`src/rtl/vga_timing_gen.sv`:
```
// Parametrised VGA raster timing generator: pixel-clock divider, h/v counters,
// and sync/blank/coordinate outputs registered from the next counter values.
module vga_timing_gen #(
   parameter int unsigned H_DISPLAY = 640,
   parameter int unsigned H_FRONT   = 16,
   parameter int unsigned H_SYNC    = 96,
   parameter int unsigned H_BACK    = 48,
   parameter int unsigned V_DISPLAY = 480,
   parameter int unsigned V_FRONT   = 10,
   parameter int unsigned V_SYNC    = 2,
   parameter int unsigned V_BACK    = 33,
   parameter int unsigned HS_POL    = 0,
   parameter int unsigned VS_POL    = 0,
   parameter int unsigned CLK_DIV   = 2,
   parameter int unsigned SOG       = 0,
   parameter int unsigned CNT_W     = 10
) (
   input  logic             clk,
   input  logic             rst,
   input  logic             enable,
   output logic             pix_en,
   output logic             h_sync,
   output logic             v_sync,
   output logic             blank_n,
   output logic             sync_n,
   output logic             active,
   output logic [CNT_W-1:0] posx,
   output logic [CNT_W-1:0] posy,
   output logic             line_start,
   output logic             frame_start
);

   localparam int unsigned H_TOTAL  = H_DISPLAY + H_FRONT + H_SYNC + H_BACK;
   localparam int unsigned V_TOTAL  = V_DISPLAY + V_FRONT + V_SYNC + V_BACK;
   localparam int unsigned HS_START = H_DISPLAY + H_FRONT;
   localparam int unsigned HS_END   = HS_START + H_SYNC;
   localparam int unsigned VS_START = V_DISPLAY + V_FRONT;
   localparam int unsigned VS_END   = VS_START + V_SYNC;
   localparam int unsigned DIV_W    = (CLK_DIV > 1) ? $clog2(CLK_DIV) : 1;
   localparam logic        HS_ACT   = 1'(HS_POL);
   localparam logic        VS_ACT   = 1'(VS_POL);
   localparam logic        SOG_EN   = 1'(SOG);

   logic [DIV_W-1:0] div_q, div_d;
   logic [CNT_W-1:0] hc_q, hc_d;
   logic [CNT_W-1:0] vc_q, vc_d;
   logic             hs_q, hs_d;
   logic             vs_q, vs_d;
   logic             act_q, act_d;
   logic             syn_q, syn_d;
   logic             h_in, v_in;

   // Strobes and next state; decoded levels look at the counts after this edge
   always_comb begin
      div_d       = div_q;
      hc_d        = hc_q;
      vc_d        = vc_q;
      pix_en      = enable & (div_q == DIV_W'(CLK_DIV - 1));
      line_start  = pix_en & (hc_q == CNT_W'(H_TOTAL - 1));
      frame_start = line_start & (vc_q == CNT_W'(V_TOTAL - 1));

      if (enable) begin
         div_d = pix_en ? '0 : div_q + DIV_W'(1);
      end
      if (pix_en) begin
         if (hc_q == CNT_W'(H_TOTAL - 1)) begin
            hc_d = '0;
            vc_d = (vc_q == CNT_W'(V_TOTAL - 1)) ? '0 : vc_q + CNT_W'(1);
         end else begin
            hc_d = hc_q + CNT_W'(1);
         end
      end

      h_in  = (hc_d >= CNT_W'(HS_START)) && (hc_d < CNT_W'(HS_END));
      v_in  = (vc_d >= CNT_W'(VS_START)) && (vc_d < CNT_W'(VS_END));
      hs_d  = h_in ? HS_ACT : ~HS_ACT;
      vs_d  = v_in ? VS_ACT : ~VS_ACT;
      act_d = (hc_d < CNT_W'(H_DISPLAY)) && (vc_d < CNT_W'(V_DISPLAY));
      syn_d = SOG_EN ? ~(h_in | v_in) : 1'b1;
   end

   always_ff @(posedge clk or posedge rst) begin
      if (rst) begin
         div_q <= '0;
         hc_q  <= '0;
         vc_q  <= '0;
         hs_q  <= ~HS_ACT;
         vs_q  <= ~VS_ACT;
         act_q <= 1'b1;
         syn_q <= 1'b1;
      end else begin
         div_q <= div_d;
         hc_q  <= hc_d;
         vc_q  <= vc_d;
         hs_q  <= hs_d;
         vs_q  <= vs_d;
         act_q <= act_d;
         syn_q <= syn_d;
      end
   end

   assign posx    = hc_q;
   assign posy    = vc_q;
   assign h_sync  = hs_q;
   assign v_sync  = vs_q;
   assign blank_n = act_q;
   assign active  = act_q;
   assign sync_n  = syn_q;

endmodule

```
`config.mk`:
```
export PLATFORM = ihp-sg13g2
export DESIGN_NAME = vga_timing_gen
export DESIGN_NICKNAME = d
export VERILOG_FILES = /design/src/rtl/vga_timing_gen.sv
export SDC_FILE = /design/constraint.sdc
export NUM_CORES = 1
export LEC_CHECK = 0
export ABC_AREA = 1
export BUFFER_PORTS_ARGS = -buffer_cell sg13g2_buf_2
export CORE_MARGIN = 25
export CORE_UTILIZATION = 45
export DETAILED_ROUTE_END_ITERATION = 16
export GPL_TIMING_DRIVEN = 0
export PLACE_DENSITY_LB_ADDON = 0.12
export SKIP_CTS_REPAIR_TIMING = 1
export SYNTH_ARGS = -nofsm -noshare
export SYNTH_HDL_FRONTEND = slang
export SYNTH_SLANG_ARGS = --single-unit
```
`constraint.sdc`:
```
create_clock -name clk -period 3.1 [get_ports clk]
set_input_delay 0.465 -clock clk [delete_from_list [all_inputs] [get_ports clk]]
set_output_delay 0.465 -clock clk [all_outputs]
set_load 0.02 [all_outputs]
```
==> run_results.csv, run 1 <==
group,metric,value,unit
route,avg_wl_per_cell,22.2,um
global_routing,groute.layer.metal3.usage,0.0661,
clock_tree,cts_buffers,5,
global_routing,antenna_found_initial,0,
hold_path,worstHoldPathType,"flip-flop to flip-flop",
route,routed_wirelength,3980,um
route,drt_pre_antenna_iters,4,
setup_path,critPathRequiredTime,2.63,ns
die,io_pins,31,
logic_synthesis,netlist.top_cell.by_area,"dfrbpq_1",
sta,finClkSkew,0.00207,ns
route,wl_metal3,1790,um
sta,min_period,2.03,ns
placement,numPlacedInstances,174,
global_routing,grt_start_max_net_pins,9,
sta,slew-limit-headroom,0.893,
finish,finish.net_count,184,
setup_path,setup.worst_path.end_class,"output pin",
finish,mostFrequentLayoutCell,"buf_2",
sta,timing.final.crit_share,0.653,
power,power_switching_share,0.236,
sta,hold_violations,0,
die,floorplan.initialDensity,0.491,
placement,dp_hpwl,3310,um
clock_tree,clockRootBuffer,"buf_2",
setup_path,cp_max_fo,8,
logic_synthesis,ys_seq_area_frac,0.543,
setup_path,worstSetupStartpointType,"input pin",
power,pwr_density_cell,296,mW/mm2
logic_synthesis,netlist-cell-type-count,22,
setup_path,arrival,1.56,ns
placement,buffer_ports.inserted,29,
finish,antennaDiodeCount,0,
global_routing,grt_usage,0.0413,
route,route.layer.metal2.wl,2160,um
route,detail_route.vias_per_cell,5.26,
logic_synthesis,yosys_register_bits,24,
logic_synthesis,post_synth_main_area_contributors,"dfrbpq_1 54%, nor2_1 6.7%, inv_1 5.5%, nand2_1 5.4%, xnor2_1 4.7%",
finish,layout-drive-gt1-share,0.229,
power,clock_share_of_power,0.124,
setup_path,worstSetupPathType,"input pin to output pin",
sta,finalSetupViolations,0,
route,detail-route-antenna-nets,0,
global_routing,groute.layer.metal2.usage,0.103,
die,tapcell.inserted,0,
setup_path,cp_common_cell,"buf_2",
die,row_count,17,
clock_tree,numClockSinks,24,
sta,fmax,0.494,GHz
power,p_int,566,uW
power,switchingPower,175,uW
route,dr_wl_metal4,35,um
clock_tree,clock_latency,0.19,ns
route,iter_0_drt_violations,50,
setup_path,crit_chain,"buf_2 > nand2_2 > nor2_2 > nand2_2 > nor2_2 > buf_2 > buf_1 > nand2_1 > inv_1 > buf_2",
power,comb_power_share,0.190,
clock_tree,cts_tree,"done",
setup_path,worst_stage_delay_on_the_critical_path,0.16,ns
die,die_height,119,um
placement,finalWeightedCongestion,0.497,
logic_synthesis,syn-mean-instance-area,15.5,um2
finish,layout.cells.most_common_list,"35 x buf_2, 24 x dfrbpq_1, 22 x inv_1",
route,detail_route.drc_violations,0,
logic_synthesis,synth_top_area_frac,0.543,
power,p_seq_frac,0.686,
route,routed-via-count,941,
sta,fanout_violations,0,
setup_path,crit_slowest_cell,"buf_1",
finish,final_cells,179,
clock_tree,htreeDepth,2,
clock_tree,path_clk_slew,0.06,ns
clock_tree,ctsLongestPathBuffers,2,
global_routing,number_of_global_route_vias_before_repair,994,
logic_synthesis,synth.yosys.warnings,1,
die,core,0.00441,mm2
logic_synthesis,synth.cell_area,0.00216,mm2
power,peakVddDrop,4.95,mV
sta,setup_tns,0,ns
sta,grt_setup_unrepaired,"false",
logic_synthesis,syn-num-nets,143,
power,total_leakage_power,0.128,uW
global_routing,grt.overflow.total,0,
placement,placement.setup.worst_slack,1.08,ns
finish,area_growth_syn_to_layout,15.9,%
sta,postLayoutSetupSlackWorst,1.07,ns
finish,n_fill_cell,255,
die,die-area,0.0142,mm2
global_routing,global_route_wire_length_before_repair,6390,um
global_routing,grt_most_used_layer,"Metal2",
global_routing,grt_use_metal4,0,
sta,finalMaxSlewViolations,0,
sta,worst_margin_slew,0.269,ns
flow_run,max_cap_violations,0,
run_status,status,"complete, no violations",
die,die_w,119,um
logic_synthesis,postSynthCellCount,140,
[cell type report]
cell class                 count  area [um2]  share of cell area
buffer                         3        23.6             0.00940
clock buffer                   5        45.4              0.0181
inverter                      22         120              0.0477
multi-input combinational     90         838               0.334
sequential                    24        1180               0.469
tie                            1        7.26             0.00289
timing repair buffer          34         299               0.119
[power groups by stage]
stage	registers [uW]	clock network [uW]	logic, uW
2_1_floorplan	534	0	64.5
4_1_cts	509	94.9	145
3_3_place_gp	513	0	140
6_report	509	92.1	141
5_1_grt	514	108	159
3_5_place_dp	516	0	145
[synth_stat cells]
| library cell | instances |
|---|---|
| nor3_2 | 1 |
| nor2_1 | 20 |
| and2_1 | 4 |
| nor3_1 | 4 |
| inv_1 | 22 |
| o21ai_1 | 1 |
| nor4_1 | 1 |
| xor2_1 | 4 |
| nand4_1 | 3 |
| nand2_2 | 3 |
| nor2b_1 | 2 |
| tiehi | 1 |
| buf_2 | 1 |
| a21oi_1 | 5 |
| nand2_1 | 16 |
| buf_1 | 2 |
| nand2b_1 | 6 |
| nor2_2 | 2 |
| and3_1 | 1 |
| xnor2_1 | 7 |
| dfrbpq_1 | 24 |
| nand3_1 | 10 |
[registers in the layout, indices dropped and copies added (netlist names)]
name / cells
h_sync: 1
v_sync: 1
posx: 10
div_q: 1
posy: 10
active: 1
[cell families after synthesis]
logic type,synth area share
simple gates,0.288
other cells,0.00335
flops,0.543
xor+xnor,0.0738
buf+inv,0.0662
compound gates,0.0251
[stage by stage]
stage	instance area, um2	hold slack, ns	power [uW]	util
final	2510	0.303	742	0.569
after global routing	2510	0.327	781	0.569
after CTS	2510	0.307	749	0.569
after detailed placement	2460	0.286	661	0.559
after global placement	2430	0.279	653	0.550
after floorplan	2160	0.265	598	-
[routing by layer]
metal / vias to the layer above / part of all wire
Metal1: 529 / -
Metal2: 404 / 0.54
Metal3: 8 / 0.45
Metal4: 0 / 0.0088
Metal5: - / 0
[final timing paths]
check | cells after the start | slack, ns | endpoint | startpoint
worst max-delay path | 10 | 1.07 | frame_start | enable
worst min-delay path | 1 | 0.30 | posx[3] | posx[3]
worst max register to register | 11 | 1.61 | active | posx[0]
worst min register to register | 1 | 0.30 | posx[3] | posx[3]
max in group asynchronous | 4 | 2.15 | posy[1] | rst
min in group asynchronous | 3 | 0.65 | posx[8] | rst
[worst max-delay path: cells and delay by family]
| kind | cells | cell delay (ns) |
|---|---|---|
| buf+inv | 5 | 0.52 |
| simple gates | 5 | 0.57 |
No activity file was read; power rests on OpenSTA's default activity.
==> run 2: changes to the inputs <==
ABC_AREA = 0   (was 1)
clock period = 1.9 ns   (was 3.1 ns; I/O delays follow)
==> run 2 against run 1 <==
  * Worst setup slack got worse by 0.86 ns
  * Total power up 65%
  * Register-to-register slack worse by 1.2 ns
  * Die area increased by 3.9%
  * Utilization is 1.2 points lower
  * Cell area is 7.2% higher
  * Synthesized area grew 6.8%
  * Critical path type is now flip-flop to output pin
==> run_results.csv, run 2 <==
group,metric,value,unit
power,total_leakage_power,0.148,uW
global_routing,grt_usage,0.0442,
sta,min_period,1.69,ns
die,floorplan.initialDensity,0.478,
logic_synthesis,dominantRegCellSynth,"dfrbpq_1",
route,route.layer.metal2.wl,2440,um
logic_synthesis,yosysMostFrequentCell,"dfrbpq_1",
finish,layout.cells.most_common_list,"29 x buf_2, 24 x dfrbpq_1, 11 x inv_1",
sta,finalSetupViolations,0,
logic_synthesis,synth.cell_area,0.00231,mm2
sta,fmax,0.593,GHz
setup_path,crit_slowest_cell,"and4_1",
logic_synthesis,post_synth_main_area_contributors,"dfrbpq_1 51%, xnor2_1 5.7%, xor2_1 3.8%, and4_1 3.1%, nand3_1 3.1%",
route,detail_route.vias_per_cell,5.99,
route,drt_pre_antenna_iters,4,
sta,setup_tns,0,ns
die,die-area,0.0148,mm2
logic_synthesis,postSynthCellCount,132,
global_routing,antenna_found_initial,0,
route,dr_wl_metal4,105,um
logic_synthesis,synth.yosys.warnings,1,
setup_path,critical_path_destination,"frame_start",
setup_path,regToRegSetupSlack,0.42,ns
sta,hold_violations,0,
logic_synthesis,synth_top_area_frac,0.509,
flow_run,max_cap_violations,0,
die,io_pins,31,
hold_path,worstHoldPathType,"input pin to flip-flop",
sta,finalMaxSlewViolations,0,
die,row_count,18,
finish,finish.net_count,177,
placement,buffer_ports.inserted,29,
finish,utilization,0.557,
setup_path,arrival,1.40,ns
sta,slew-limit-headroom,0.869,
finish,mostFrequentLayoutCell,"buf_2",
clock_tree,ctsLongestPathBuffers,2,
clock_tree,cts_buffers,5,
setup_path,crit_chain,"buf_1 > nand3b_1 > nor3_1 > and4_1 > buf_2",
die,die_height,122,um
sta,hold-worst-slack,0.268,ns
setup_path,timing.rr.end,"posy[2]",
power,power.total,1230,uW
route,iter_0_drt_violations,97,
finish,area_growth_syn_to_layout,16.4,%
placement,finalWeightedCongestion,0.489,
logic_synthesis,ys_seq_area_frac,0.509,
global_routing,grt_start_max_net_pins,9,
finish,final_cells,172,
die,core,0.00483,mm2
setup_path,worstSetupPathType,"flip-flop to output pin",
global_routing,grt.overflow.total,0,
route,dr.max_layer_used,"Metal4",
sta,worst_margin_slew,0.328,ns
setup_path,r2r_cells,7,
global_routing,number_of_global_route_vias_before_repair,1057,
route,detail-route-antenna-nets,0,
setup_path,critPathRequiredTime,1.62,ns
hold_path,startpoint_of_the_lowest_slack_hold_path,"enable",
clock_tree,numClockSinks,24,
power,peakVddDrop,6.48,mV
power,pwr_density_cell,456,mW/mm2
logic_synthesis,yosys_register_bits,24,
clock_tree,cts_tree,"done",
setup_path,setup.worst_path.end_class,"output pin",
placement,dp_hpwl,3450,um
setup_path,worstSetupStartpointType,"flip-flop",
finish,layout-drive-gt1-share,0.238,
route,wl_metal3,1830,um
route,detail_route.drc_violations,0,
route,avg_wl_per_cell,25.5,um
sta,grt_setup_unrepaired,"false",
route,routed_wirelength,4380,um
die,die_w,122,um
logic_synthesis,netlist-cell-type-count,30,
placement,numPlacedInstances,167,
clock_tree,htreeDepth,2,
clock_tree,clock_latency,0.19,ns
sta,fanout_violations,0,
logic_synthesis,synth_common_cells,"24 x dfrbpq_1, 11 x inv_1, 9 x xnor2_1",
logic_synthesis,syn-mean-instance-area,17.5,um2
route,routed-via-count,1030,
sta,finClkSkew,0.00275,ns
clock_tree,path_clk_slew,0.04,ns
die,tapcell.inserted,0,
setup_path,launching_instance_or_port_of_the_critical_path,"posx[7]",
logic_synthesis,syn-num-nets,135,
sta,timing.final.crit_share,0.887,
setup_path,r2r_start,"posx[0]",
setup_path,worst_stage_delay_on_the_critical_path,0.26,ns
run_status,status,"complete, no violations",
global_routing,global_route_wire_length_before_repair,7110,um
logic_synthesis,netlist.top_cell.by_area,"dfrbpq_1",
setup_path,cp_max_fo,8,
clock_tree,clockRootBuffer,"buf_4",
finish,antennaDiodeCount,0,
## run 2: kinds of logic (layout without fill, tap and decap cells)
| family | after synthesis | in the layout | synth area share |
|---|---|---|---|
| AOI/OAI and AO/OA | 14 | 14 | 0.0604 |
| xor gates and xnor gates | 15 | 15 | 0.0942 |
| buffers and inverters | 15 | 55 | 0.0416 |
| DFF | 24 | 24 | 0.509 |
| muxes | 3 | 3 | 0.0243 |
| other | 1 | 1 | 0.00314 |
| and+or+nand+nor | 60 | 60 | 0.268 |
## run 2: critical path: cells and delay by family, from the launching register on
family                 cells  cell delay (ns)
AND/OR/NAND/NOR            3             0.76
flip-flops                 1             0.18
buffers and inverters      2             0.27
## run 2: worst min path at each step
stage | to | slack, ns | cells after the start
2_1_floorplan | div_q | 0.27 | 1
3_3_place_gp | posx[1] | 0.29 | 1
3_5_place_dp | div_q | 0.30 | 1
4_1_cts | div_q | 0.26 | 2
5_1_grt | div_q | 0.26 | 2
6_report | div_q | 0.27 | 2
## run 2: per-stage QoR
stage / cell area, um2 / setup WS [ns]
6_report: 2690 / 0.214
5_1_grt: 2690 / 0.155
4_1_cts: 2690 / 0.227
3_5_place_dp: 2620 / 0.302
3_3_place_gp: 2570 / 0.410
2_1_floorplan: 2310 / 0.641
## run 2: power by group
group	switching (uW)	internal, uW
combinational	112	83.3
sequential	63.3	769
clock	102	97.0
## run 2: area by class of cell
| cell class | instances | area (um2) |
|---|---|---|
| repair buffers | 35 | 307 |
| multi-input cells | 92 | 1030 |
| tie cells | 1 | 7.26 |
| plain buffers | 4 | 36.3 |
| flip-flops and latches | 24 | 1180 |
| clock buffers | 5 | 72.6 |
| fillers | 269 | 2140 |
| inverters | 11 | 59.9 |
## run 2: per-layer routing
layer	global-route usage	vias up
Metal5	0	-
Metal2	0.116	452
Metal1	-	560
Metal4	0.00162	0
Metal3	0.0655	18
==> run 3: changes to the inputs <==
RECOVER_POWER = 50   (was unset)
==> run 3 against run 2 <==
  * Non-clock buffer count did not move
  * Critical path depth unchanged
  * Flip-flop and latch count is the same
  * Total power fell by 0.37%
  * Sequential share of layout area is 0.30 points higher
  * Final cell count unchanged
  * Maximum frequency about the same
  * Via count rose by 0.29%
  * Clock skew is essentially flat
  * Largest cell class unchanged
  * Largest power group unchanged
==> run_results.csv, run 3 (synthesized netlist as in run 2, its figures left out) <==
group,metric,value,unit
power,switchingPower,276,uW
placement,dp_hpwl,3450,um
sta,setup_tns,0,ns
finish,area_growth_syn_to_layout,15.6,%
clock_tree,clock_latency,0.19,ns
die,die-area,0.0148,mm2
sta,finalMaxSlewViolations,0,
power,total_leakage_power,0.148,uW
route,wl_metal3,1840,um
die,io_pins,31,
global_routing,grt_start_max_net_pins,9,
power,power_switching_share,0.226,
sta,fanout_violations,0,
placement,buffer_ports.inserted,29,
sta,finalSetupViolations,0,
power,peakVddDrop,6.48,mV
die,core,0.00483,mm2
route,iter_0_drt_violations,100,
power,pwr_density_cell,457,mW/mm2
route,detail_route.drc_violations,0,
setup_path,arrival,1.40,ns
sta,finClkSkew,0.00273,ns
placement,placement.setup.worst_slack,0.302,ns
sta,min_period,1.68,ns
global_routing,number_of_global_route_vias_before_repair,1057,
die,die_w,122,um
clock_tree,path_clk_slew,0.04,ns
route,detail_route.vias_per_cell,6.01,
finish,antennaDiodeCount,0,
global_routing,grt.overflow.total,0,
power,clock_share_of_power,0.163,
route,avg_wl_per_cell,25.4,um
power,p_int,945,uW
setup_path,setup.worst_path.end_class,"output pin",
global_routing,grt_usage,0.0442,
sta,timing.final.crit_share,0.887,
sta,slew-limit-headroom,0.869,
finish,postLayoutCellArea,0.00267,mm2
clock_tree,htreeDepth,2,
setup_path,cp_max_fo,8,
clock_tree,ctsLongestPathBuffers,2,
global_routing,antenna_found_initial,0,
finish,final_cells,172,
route,routed-via-count,1033,
finish,finish.net_count,177,
finish,mostFrequentLayoutCell,"dfrbpq_1",
setup_path,worstSetupPathType,"flip-flop to output pin",
sta,worst_margin_slew,0.328,ns
die,tapcell.inserted,0,
hold_path,worstHoldPathType,"input pin to flip-flop",
route,dr_wl_metal4,105,um
sta,postLayoutSetupSlackWorst,0.216,ns
sta,hold_violations,0,
placement,finalWeightedCongestion,0.489,
finish,layout-drive-gt1-share,0.180,
power,comb_power_share,0.156,
clock_tree,cts_tree,"done",
sta,grt_setup_unrepaired,"false",
setup_path,worstSetupStartpointType,"flip-flop",
placement,postPlaceCellArea,0.00262,mm2
route,routed_wirelength,4380,um
route,route.layer.metal2.wl,2430,um
clock_tree,clockRootBuffer,"buf_4",
finish,multi_input_area,0.00103,mm2
route,detail-route-antenna-nets,0,
flow_run,max_cap_violations,0,
die,row_count,18,
global_routing,global_route_wire_length_before_repair,7110,um
clock_tree,numClockSinks,24,
sta,hold-worst-slack,0.268,ns
power,p_seq_frac,0.681,
sta,fmax,0.594,GHz
die,die_height,122,um
die,floorplan.initialDensity,0.478,
setup_path,critPathRequiredTime,1.62,ns
run_status,status,"complete, no violations",
finish,layout.cells.most_common_list,"24 x dfrbpq_1, 19 x buf_1, 19 x buf_2",
route,drt_pre_antenna_iters,4,
clock_tree,cts_buffers,5,
placement,numPlacedInstances,167,
finish,register_area,0.00118,mm2
finish,n_fill_cell,273,
[run 3: changes by cell type in the layout (fill, tap and decap cells not counted)]
| cell | change |
|---|---|
| buf_1 | +10 |
| buf_2 | -10 |
[run 3: layout make-up]
type / count / share of cell area
inverters: 11 / 0.0224
tie cells: 1 / 0.00272
repair buffers: 35 / 0.108
plain buffers: 4 / 0.0136
flip-flops and latches: 24 / 0.440
clock buffers: 5 / 0.0272
multi-input cells: 92 / 0.386
[run 3: layer usage]
| metal | GRT usage | vias up | part of all wire |
|---|---|---|---|
| Metal1 | - | 560 | - |
| Metal3 | 0.0655 | 18 | 0.42 |
| Metal4 | 0.00162 | 0 | 0.024 |
| Metal5 | 0 | - | 0 |
| Metal2 | 0.116 | 455 | 0.56 |
[run 3: path summary, 6_finish.rpt]
| check | startpoint | end | slack (ns) | cells past startpoint |
|---|---|---|---|---|
| max in group asynchronous | rst | posy[5] | 1.14 | 4 |
| max reg2reg | posx[0] | posy[2] | 0.42 | 7 |
| min reg2reg | div_q | div_q | 0.32 | 1 |
| min | enable | div_q | 0.27 | 2 |
| max | posx[7] | frame_start | 0.22 | 5 |
| min in group asynchronous | rst | posx[6] | 0.45 | 3 |
[run 3: worst max-delay path, cell delays in order, from the launching register on]
cell and delay, ns:
dfrbpq_1 0.18, buf_1 0.14, nand3b_1 0.25, nor3_1 0.25
and4_1 0.26, buf_2 0.13
[run 3: per-stage QoR]
stage	total power, uW	util
5_1_grt	1280	0.553
3_5_place_dp	1040	0.542
2_1_floorplan	948	-
3_3_place_gp	1030	0.533
4_1_cts	1240	0.557
6_report	1220	0.553
[run 3: power by group through the flow]
stage	Sequential (uW)	Clock [uW]	Combinational (uW)
final	832	199	191
after floorplan	859	0	89.1
after global placement	834	0	195
after detailed placement	840	0	199
after CTS	832	206	201
after global routing	842	226	211
